`config.mk`:
```
export PLATFORM = ihp-sg13g2
export DESIGN_NAME = fifo_rd_stream
export DESIGN_NICKNAME = d
export VERILOG_FILES = /design/src/rtl/fifo_rd_stream.sv
export SDC_FILE = /design/constraint.sdc
export NUM_CORES = 1
export LEC_CHECK = 0
export BUFFER_PORTS_ARGS = -buffer_cell sg13g2_buf_2
export CAP_MARGIN = 30
export CORE_MARGIN = 24
export CORE_UTILIZATION = 55
export CTS_CLUSTER_DIAMETER = 120
export DETAILED_ROUTE_END_ITERATION = 7
export PLACE_DENSITY_LB_ADDON = 0.1
export SLEW_MARGIN = 20
export SYNTH_ARGS = -nofsm -noshare
export SYNTH_HDL_FRONTEND = slang
export SYNTH_SLANG_ARGS = --single-unit
```
`constraint.sdc`:
```
create_clock -name rclk -period 1.4 [get_ports rclk]
set_clock_uncertainty 0.15 [all_clocks]
set_input_delay 0.28 -clock rclk [delete_from_list [all_inputs] [get_ports rclk]]
set_output_delay 0.28 -clock rclk [all_outputs]
set_load 0.01 [all_outputs]
```
`src/rtl/fifo_rd_stream.sv`:
```
// Read-domain consumer for the async FIFO: pops words and presents them as a
// registered valid/ready stream through a 2-entry skid buffer, counting deliveries.
//
// state | meaning
// EMPTY | no word held, m_valid=0
// ONE   | head word on m_data, skid register unused
// FULL  | head word on m_data plus one word waiting in the skid register
module fifo_rd_stream #(
    parameter int DSIZE = 8,
    parameter int CNTW  = 16
) (
    input  logic             rclk,
    input  logic             rrst,
    input  logic             enable,
    input  logic [DSIZE-1:0] fifo_rdata,
    input  logic             fifo_rempty,
    output logic             fifo_rinc,
    output logic [DSIZE-1:0] m_data,
    output logic             m_valid,
    input  logic             m_ready,
    output logic [CNTW-1:0]  rd_count
);

    typedef enum logic [1:0] {
        EMPTY = 2'd0,
        ONE   = 2'd1,
        FULL  = 2'd2
    } occ_t;

    occ_t             occ;
    logic [DSIZE-1:0] skid;
    logic             push;
    logic             pop;

    // Pop decision uses only registered occupancy, keeping m_ready off this path.
    assign fifo_rinc = !rrst && enable && !fifo_rempty && (occ != FULL);
    assign push      = fifo_rinc;
    assign pop       = m_valid && m_ready;

    always_ff @(posedge rclk) begin
        if (rrst) begin
            occ      <= EMPTY;
            m_valid  <= 1'b0;
            m_data   <= '0;
            skid     <= '0;
            rd_count <= '0;
        end else begin
            if (pop) begin
                rd_count <= rd_count + CNTW'(1);
            end
            unique case (occ)
                EMPTY: begin
                    if (push) begin
                        m_data  <= fifo_rdata;
                        m_valid <= 1'b1;
                        occ     <= ONE;
                    end
                end
                ONE: begin
                    if (push && !pop) begin
                        skid <= fifo_rdata;
                        occ  <= FULL;
                    end else if (pop && !push) begin
                        m_valid <= 1'b0;
                        occ     <= EMPTY;
                    end else if (push && pop) begin
                        m_data <= fifo_rdata;
                    end
                end
                FULL: begin
                    if (pop) begin
                        m_data <= skid;
                        occ    <= ONE;
                    end
                end
                default: begin
                    m_valid <= 1'b0;
                    occ     <= EMPTY;
                end
            endcase
        end
    end

endmodule

```
==> flow_metrics.env, run 1 <==
export IMPL_status="finished, final reports clean"
export IMPL_clkPwrFrac=0.240
export IMPL_drt_iter0_markers=57
export IMPL_switching_share=0.1571
export IMPL_hp_class="input port to flip-flop"
export IMPL_p_switching_uw=312.9
export IMPL_grt_pass1_vias=1503
export IMPL_die_height_um=124.6
export IMPL_synth_top_area_frac=0.5309
export IMPL_r2r_setup_slack_ps=120
export IMPL_holdBufCountCts=0
export IMPL_pre_cts_ws_ps=33.19
export IMPL_routedWlPerCell_um=20.28
export IMPL_synth_comb_area_leader="simple AND/OR/NAND/NOR gates"
export IMPL_leakagePower_nw=107.0
export IMPL_ys_types=30
export IMPL_syn_avg_cell_area_um2=17.55
export IMPL_drc_errors=0
export IMPL_path_buf_inv=1
export IMPL_cts_max_level=3
export IMPL_fin_util=0.7368
export IMPL_diodes=0
export IMPL_grt_pass1_wl_um=9050
export IMPL_dieArea_um2=15530
export IMPL_hold_path_end="m_data[5]"
export IMPL_crit_family="simple AND/OR/NAND/NOR gates"
export IMPL_report_final_slew_viol_count=0
export IMPL_p_seq_frac=0.703
export IMPL_setup_worst_path_start_class="flip-flop"
export IMPL_cts_sinks=35
export IMPL_cts_tree="built"
export IMPL_hpwlAfterDp_um=4503
export IMPL_taps=0
export IMPL_viasPerCell=5.093
export IMPL_core_um2=5481
export IMPL_worstPathRequired_ps=1350
export IMPL_globalplace_congestion=0.4934
export IMPL_vias=1421
export IMPL_hold_viol=0
export IMPL_fin_ws_ps=120.8
export IMPL_cts_setup_buffers=0
export IMPL_relSlewSlack=0.8942
export IMPL_crit_type="flip-flop to flip-flop"
export IMPL_crit_chain="nand3_1, buf_1, or4_1, o21ai_1, a21oi_1"
export IMPL_tns_ps=0
export IMPL_rr_startpoint="rd_count[0]"
export IMPL_cts_buffer_depth=2
export IMPL_yosysWarnings=1
export IMPL_fill_cells=268
export IMPL_first_pass_iters=4
export IMPL_overflow=0
export IMPL_critPathMaxStageDelay_ps=250
export IMPL_vdd_drop_max_v=0.002739
export IMPL_worst_pin_slew_ps=265.2
export IMPL_io_buffers=38
export IMPL_min_period_ps=1279
export IMPL_synthTopCellsByArea="dfrbpq_1 53%, mux2_1 5.1%, nor2_1 4.9%"
export IMPL_synthMuxAreaShare=0.05056
export IMPL_timing_rr_end="rd_count[11]"
export IMPL_ys_flop_type="dfrbpq_1"
export IMPL_regArea_um2=1715
export IMPL_cp_arrival_ps=1230
export IMPL_critPathMaxFanout=8
export IMPL_r2r_cells=5
export IMPL_drive_gt1_frac=0.1971
export IMPL_yosys_area_top_type="dfrbpq_1"
export IMPL_synth_compound_area_share=0.1073
export IMPL_fp_dieW_um=124.6
export IMPL_cts_root_buf="buf_4"
export IMPL_pin_count=39
export IMPL_synth_seq_cells=35
export IMPL_path_clk_slew_ps=40
export IMPL_min_delay_start="fifo_rdata[5]"
export IMPL_hold_depth=3
export IMPL_antenna_found_initial=0
export IMPL_cap_violations=0
export IMPL_fin_crit_sh=0.9137
export IMPL_fmax_mhz=781.7
export IMPL_syn_inst=184
export IMPL_cp_slowest_cell="or4_1"
export IMPL_wl_um=5659
export IMPL_start_util=0.5892
export IMPL_cts_buffers=9
export IMPL_drtAntennaViolNets=0
export IMPL_syn2layout_area_growth_pct=25.06
export IMPL_grt_usage=0.05273
export IMPL_critPathCaptureType="flip-flop"
export IMPL_floorplan_rows=19
export IMPL_multi_input_area_um2=1355
export IMPL_insertion_delay_ps=220
export IMPL_p_comb_frac=0.057
export IMPL_ctsResizeCount=0
export IMPL_p_per_area_nw_per_um2=493.2
export IMPL_synthSimpleGateAreaFrac=0.2124
export IMPL_finalSetupViolCount=0
export IMPL_intPower_mw=1.679
export IMPL_seq_area_frac_synth=0.5309
export IMPL_drv_fanout=0
export IMPL_nets=289
export IMPL_rsz0062_at_grt="false"
export IMPL_netlist_area_um2=3230
export IMPL_synth_xor_area_frac=0.04944
export IMPL_grt_max_degree=9
## worst min-delay path, stage by stage
cell and delay, ps:
buf_2 60, inv_1 30, a221oi_1 60
## area by class of cell
type / instances / share of cell area
tie cells: 35 / 0.06289
repair buffers: 56 / 0.1190
flip-flops and latches: 35 / 0.4245
multi-input cells: 125 / 0.3356
clock buffers: 9 / 0.03235
clock inverters: 5 / 0.006739
inverters: 14 / 0.01887
## per-stage QoR
step / cell area (um^2) / power [mW] / hold slack [ps] / cells
4_1_cts: 4039 / 2.009 / 79.53 / 279
3_5_place_dp: 3881 / 1.530 / 167.1 / 265
5_1_grt: 4039 / 2.067 / 68.36 / 279
3_3_place_gp: 3881 / 1.528 / 153.9 / 265
6_report: 4039 / 1.992 / 89.47 / 279
2_1_floorplan: 3476 / 1.481 / 161.3 / 218
## Yosys cell counts (all sizes together), types with 8 or more instances
library cell   n
a21oi          8
a221oi         8
buf            9
dfrbpq        35
inv           14
mux2           9
nand2          8
nand3          8
nor2          22
nor2b         10
o21ai         14
xnor2          9
## flip-flops by register name, summed over array words and instances (netlist names)
signal	count
m_valid	1
rd_count	16
occ	2
skid	8
m_data	8
## power by group through the flow
stage / clock network, mW / registers, mW / logic, mW
global route: 0.537 / 1.40 / 0.128
finish: 0.478 / 1.40 / 0.114
floorplan: 0 / 1.42 / 0.0641
global placement: 0 / 1.42 / 0.113
CTS: 0.495 / 1.40 / 0.114
detailed placement: 0 / 1.42 / 0.114
## cell usage in the layout, fill, tap and decap left out
| cell | synthesis | final |
|---|---|---|
| nand4_1 | 3 | 3 |
| and2_1 | 2 | 2 |
| nor2_1 | 22 | 22 |
| or4_1 | 1 | 1 |
| buf_1 | 6 | 15 |
| a21o_1 | 2 | 2 |
| and3_1 | 1 | 1 |
| buf_2 | 2 | 41 |
| nand2_2 | 1 | 1 |
| nor3_1 | 4 | 4 |
| xor2_1 | 2 | 2 |
| nand2b_2 | 1 | 1 |
| a21oi_2 | 1 | 1 |
| a21oi_1 | 7 | 7 |
| tiehi | 1 | 35 |
| nand2_1 | 7 | 7 |
| nand3_1 | 8 | 8 |
| nor4_1 | 4 | 4 |
| o21ai_1 | 14 | 14 |
| nor4_2 | 2 | 2 |
| or3_1 | 2 | 2 |
| nand2b_1 | 1 | 1 |
| a221oi_1 | 8 | 8 |
| nor2b_1 | 10 | 10 |
| buf_4 | 1 | 9 |
| dfrbpq_1 | 35 | 35 |
| xnor2_1 | 9 | 9 |
| nand3b_1 | 4 | 4 |
| mux2_1 | 9 | 9 |
| inv_1 | 14 | 19 |
## cells by family after synthesis
| logic type | Yosys count |
|---|---|
| AND/OR/NAND/NOR | 73 |
| flip-flops | 35 |
| buffers and inverters | 23 |
| multiplexers | 9 |
| other | 1 |
| AO/OA/AOI/OAI | 32 |
| XOR/XNOR | 11 |
## per-layer routing
metal   global-route usage  vias up  share of wire  routed length, um
Metal3             0.08637       12           0.46               2613
Metal4                   0        0         0.0064                 36
Metal5                   0        -              0                  0
Metal1                   -      812              -                  -
Metal2              0.1293      597           0.53               3009
## worst max path at each step
stage	cells past startpoint	to	from	slack (ps)
3_3_place_gp	5	skid[1]	fifo_rempty	70
2_1_floorplan	5	m_data[0]	fifo_rempty	190
3_5_place_dp	5	skid[5]	fifo_rempty	30
6_report	5	rd_count[11]	rd_count[0]	120
4_1_cts	5	rd_count[11]	rd_count[0]	110
5_1_grt	5	rd_count[14]	rd_count[0]	8
No activity file was read; power rests on OpenSTA's default activity.
==> run 2, diff against run 1 <==
==> constraint.sdc (replaced) <==
create_clock -name rclk -period 1.19 [get_ports rclk]
set_clock_uncertainty 0.15 [all_clocks]
set_input_delay 0.238 -clock rclk [delete_from_list [all_inputs] [get_ports rclk]]
set_output_delay 0.238 -clock rclk [all_outputs]
set_load 0.01 [all_outputs]
==> run 2 against run 1 <==
Sequential share of layout area is 2.8 points lower; worst setup slack lost 110 ps; global-route usage grew 0.097 points; total power increased by 19%; largest cell class unchanged; highest routed layer unchanged; largest power group unchanged; critical path type unchanged; hold slack got worse by 42 ps.
==> flow_metrics.env, run 2 (same netlist as run 1, synthesis figures left out) <==
export IMPL_wl_um=6065
export IMPL_cts_buffers=9
export IMPL_drtAntennaViolNets=0
export IMPL_worst_pin_slew_ps=176.7
export IMPL_vdd_drop_max_v=0.007525
export IMPL_cap_violations=0
export IMPL_grt_max_degree=9
export IMPL_cts_buffer_depth=2
export IMPL_rsz0062_at_grt="true"
export IMPL_hpwlAfterDp_um=4654
export IMPL_p_switching_uw=374.3
export IMPL_first_pass_iters=4
export IMPL_cts_root_buf="buf_4"
export IMPL_fin_crit_sh=0.9888
export IMPL_relSlewSlack=0.9295
export IMPL_antenna_found_initial=0
export IMPL_grt_pass1_vias=1558
export IMPL_grt_usage=0.05370
export IMPL_drc_errors=0
export IMPL_fin_ws_ps=13.35
export IMPL_p_per_area_nw_per_um2=543.4
export IMPL_regMostFlops="rd_count"
export IMPL_crit_type="flip-flop to flip-flop"
export IMPL_routedWlPerCell_um=19.89
export IMPL_finalSetupViolCount=0
export IMPL_critPathCaptureType="flip-flop"
export IMPL_clkPwrFrac=0.238
export IMPL_fin_util=0.7951
export IMPL_insertion_delay_ps=220
export IMPL_global_route_peak_usage_layer="Metal2"
export IMPL_start_util=0.5892
export IMPL_cts_tree="built"
export IMPL_largest_register_ffs=16
export IMPL_fmax_mhz=849.9
export IMPL_leakagePower_nw=90.63
export IMPL_syn2layout_area_growth_pct=34.94
export IMPL_placed_cells=284
export IMPL_drt_iter0_markers=59
export IMPL_grt_util_metal4=0
export IMPL_min_period_ps=1177
export IMPL_hp_class="input port to flip-flop"
export IMPL_status="finished, final reports clean"
export IMPL_path_clk_slew_ps=40
export IMPL_cts_sinks=35
export IMPL_grt_pass1_wl_um=9201
export IMPL_p_comb_frac=0.066
export IMPL_io_buffers=38
export IMPL_drive_gt1_frac=0.2459
export IMPL_setup_worst_path_start_class="flip-flop"
export IMPL_pin_count=39
export IMPL_final_cells=305
export IMPL_vias=1541
export IMPL_diodes=0
export IMPL_floorplan_rows=19
export IMPL_critPathMaxFanout=6
export IMPL_globalplace_congestion=0.4952
export IMPL_wl_metal2_um=3285
export IMPL_overflow=0
export IMPL_viasPerCell=5.052
export IMPL_holdBufCountCts=0
export IMPL_use_metal3=0.09093
export IMPL_dieArea_um2=15530
export IMPL_report_final_slew_viol_count=0
export IMPL_switching_share=0.1581
export IMPL_hold_viol=0
export IMPL_nets=315
export IMPL_taps=0
export IMPL_wl_metal3_um=2678
export IMPL_largestRegisters="rd_count x16, m_data x8, skid x8"
export IMPL_hold_ws_ps=47.12
export IMPL_fill_cells=253
export IMPL_fp_dieW_um=124.6
export IMPL_cts_max_level=3
export IMPL_layout_commonest_cell="buf_2"
export IMPL_drv_fanout=0
export IMPL_pre_cts_ws_ps=-63.53
export IMPL_cp_arrival_ps=1130
export IMPL_p_seq_frac=0.696
export IMPL_wl_metal4_um=101
export IMPL_final_cell_mix="43 x buf_2, 35 x tiehi, 32 x buf_1, 28 x dfrbpq_1, 22 x nor2_1"
export IMPL_worstPathRequired_ps=1140
export IMPL_intPower_mw=1.994
export IMPL_die_height_um=124.6
export IMPL_grt_util_metal2=0.1278
export IMPL_core_um2=5481
[run 2: cell type report]
class / count / area, um^2 / share of cell area
clock inverters: 5 / 27.22 / 0.006245
tie cells: 35 / 254.0 / 0.05828
multi-input cells: 125 / 1392 / 0.3193
inverters: 14 / 76.20 / 0.01749
flip-flops and latches: 35 / 1727 / 0.3963
repair buffers: 82 / 751.2 / 0.1724
clock buffers: 9 / 130.6 / 0.02998
[run 2: what timing repair did]
item / in CTS / in global routing
pin swaps: 5 / 7
setup endpoints to repair: 5 / 10
endpoints found under the hold margin: 0 / 0
setup buffers: 3 / 4
gates resized for setup: 2 / 10
[run 2: per-stage QoR]
step	TNS, ps	total power [mW]	instance area [um^2]
after floorplan	0	1.742	3476
after CTS	-8.015	2.375	4284
after global routing	-304.9	2.466	4358
after detailed placement	-546.3	1.816	4097
after global placement	-318.9	1.814	4097
final	0	2.368	4358
[run 2: per-layer routing]
metal / part of all wire / up-vias
Metal1: - / 862
Metal4: 0.017 / 0
Metal3: 0.44 / 21
Metal2: 0.54 / 658
Metal5: 0 / -
[run 2: final timing paths]
kind	start	to	slack, ps	cells past startpoint
worst max-delay path	rd_count[8]	rd_count[12]	10	5
worst min register to register	rd_count[15]	rd_count[15]	180	2
worst max register to register	rd_count[8]	rd_count[12]	10	5
worst min-delay path	fifo_rdata[4]	m_data[4]	50	3
[run 2: critical path, stage by stage, from the launching register on]
cell and delay (ps):
dfrbpq_1 180, nand4_1 170, nor4_2 170, buf_4 140, nand3_1 90, mux2_1 140
[run 2: power by group through the flow]
stage          sequential [mW]  combinational, mW  clock [mW]
6_report                  1.65              0.157       0.563
3_3_place_gp              1.66              0.151           0
3_5_place_dp              1.66              0.152           0
2_1_floorplan             1.67             0.0754           0
4_1_cts                   1.65              0.153       0.576
5_1_grt                   1.65              0.176       0.642
==> run 3, diff against run 2 <==
--- a/config.mk
+++ b/config.mk
@@ -9,6 +9,7 @@
 export CAP_MARGIN = 30
 export CORE_MARGIN = 24
 export CORE_UTILIZATION = 55
+export CTS_BUF_LIST = sg13g2_buf_16
 export CTS_CLUSTER_DIAMETER = 120
 export DETAILED_ROUTE_END_ITERATION = 7
 export PLACE_DENSITY_LB_ADDON = 0.1
==> run 3 against run 2 <==
Maximum frequency shrank 0.30%; routed wire length grew 5.1%; sequential power is essentially flat; non-clock buffer count grew 1; first-iteration DRC count grew 29%; worst setup slack lost 3.5 ps; sequential share of layout area shrank 2.3 points; critical endpoint unchanged; largest cell class unchanged.
==> flow_metrics.env, run 3 (same netlist as run 1, synthesis figures left out) <==
export IMPL_multi_input_area_um2=1370
export IMPL_nets=316
export IMPL_worstPathRequired_ps=1080
export IMPL_r2r_cells=5
export IMPL_leakagePower_nw=87.81
export IMPL_insertion_delay_ps=160
export IMPL_io_buffers=38
export IMPL_crit_type="flip-flop to flip-flop"
export IMPL_fin_ws_ps=9.866
export IMPL_p_comb_frac=0.047
export IMPL_cts_buffers=9
export IMPL_cap_violations=0
export IMPL_cts_root_buf="buf_16"
export IMPL_fmax_mhz=847.4
export IMPL_fill_cells=212
export IMPL_start_util=0.5892
export IMPL_final_cell_mix="42 x buf_2, 35 x tiehi, 34 x buf_1, 31 x dfrbpq_1, 22 x nor2_1"
export IMPL_vdd_drop_max_v=0.004889
export IMPL_taps=0
export IMPL_cts_buffer_depth=2
export IMPL_critPathMaxFanout=6
export IMPL_routedWlPerCell_um=20.82
export IMPL_hold_viol=0
export IMPL_core_um2=5481
export IMPL_largest_register_ffs=16
export IMPL_setup_worst_path_start_class="flip-flop"
export IMPL_cp_num_cells=5
export IMPL_drtAntennaViolNets=0
export IMPL_die_height_um=124.6
export IMPL_cts_tree="built"
export IMPL_p_seq_frac=0.497
export IMPL_fin_crit_sh=0.9917
export IMPL_floorplan_rows=19
export IMPL_intPower_mw=2.820
export IMPL_drv_fanout=0
export IMPL_layout_commonest_cell="buf_2"
export IMPL_regArea_um2=1722
export IMPL_report_final_slew_viol_count=0
export IMPL_rsz0062_at_grt="true"
export IMPL_min_period_ps=1180
export IMPL_final_cells=306
export IMPL_path_clk_slew_ps=20
export IMPL_grt_usage=0.05577
export IMPL_hp_class="input port to flip-flop"
export IMPL_cp_arrival_ps=1070
export IMPL_holdBufCountCts=0
export IMPL_placed_cells=284
export IMPL_path_buf_inv=1
export IMPL_relSlewSlack=0.9163
export IMPL_cts_max_level=3
export IMPL_hold_ws_ps=110.8
export IMPL_fin_area_um2=4614
export IMPL_overflow=0
export IMPL_grt_max_degree=9
export IMPL_drive_gt1_frac=0.2255
export IMPL_switching_share=0.1535
export IMPL_grt_pass1_vias=1575
export IMPL_first_pass_iters=4
export IMPL_cp_slowest_cell="dfrbpq_1"
export IMPL_critPathCaptureType="flip-flop"
export IMPL_fp_dieW_um=124.6
export IMPL_dieArea_um2=15530
export IMPL_hold_depth=3
export IMPL_regMostFlops="rd_count"
export IMPL_clkPwrFrac=0.456
export IMPL_grt_pass1_wl_um=9597
export IMPL_viasPerCell=5.154
export IMPL_drt_iter0_markers=76
export IMPL_fin_util=0.8418
export IMPL_tns_ps=0
export IMPL_crit_chain="nand4_1, nor4_2, buf_4, nand3_1, mux2_1"
export IMPL_critPathMaxStageDelay_ps=180
export IMPL_worst_pin_slew_ps=210.0
export IMPL_diodes=0
export IMPL_wl_um=6372
export IMPL_syn2layout_area_growth_pct=42.87
export IMPL_pin_count=39
export IMPL_antenna_found_initial=0
export IMPL_hpwlAfterDp_um=4654
export IMPL_largestRegisters="rd_count x16, m_data x8, skid x8"
export IMPL_status="finished, final reports clean"
export IMPL_crit_family="simple AND/OR/NAND/NOR gates"
export IMPL_vias=1577
export IMPL_globalplace_congestion=0.4952
export IMPL_finalSetupViolCount=0
export IMPL_drc_errors=0
export IMPL_cts_sinks=35
export IMPL_place_area_um2=4097
export IMPL_pre_cts_ws_ps=-63.53
export IMPL_p_switching_uw=511.3
export IMPL_total_power_mw=3.331
export IMPL_p_per_area_nw_per_um2=722.0
==> run 3: timing repair <==
item	CTS	global route
hold endpoints to repair	0	0
setup endpoints to repair	5	15
resized for setup	0	6
setup buffers	2	6
pin swaps	5	8
==> run 3: final timing paths <==
kind,from,to,slack [ps]
max,rd_count[8],rd_count[12],10
min,fifo_rdata[4],m_data[4],110
max reg2reg,rd_count[8],rd_count[12],10
min reg2reg,skid[3],m_data[3],180
==> run 3: area by class of cell <==
class | count | share of cell area
flip-flops and latches | 35 | 0.3732
tie cells | 35 | 0.05505
multi-input cells | 125 | 0.2969
inverters | 14 | 0.01652
clock inverters | 5 | 0.005899
clock buffers | 9 | 0.08848
repair buffers | 83 | 0.1640
==> run 3: power groups by stage <==
| stage | clock network, mW | logic, mW | registers [mW] |
|---|---|---|---|
| final | 1.52 | 0.158 | 1.66 |
| after CTS | 1.53 | 0.155 | 1.65 |
| after floorplan | 0 | 0.0754 | 1.67 |
| after detailed placement | 0 | 0.152 | 1.66 |
| after global routing | 1.59 | 0.175 | 1.66 |
| after global placement | 0 | 0.151 | 1.66 |
==> run 3: worst reg2reg max path: cells and delay by family, from the launching register on <==
kind	cells	stage delay [ps]
simple gates	3	450
buf+inv	1	150
flops	1	180
mux	1	150
==> run 3: metal layers <==
metal	global-route usage	up-vias	wire, um
Metal5	0	-	0
Metal4	0	0	81
Metal3	0.09093	19	2743
Metal1	-	870	-
Metal2	0.1373	688	3547
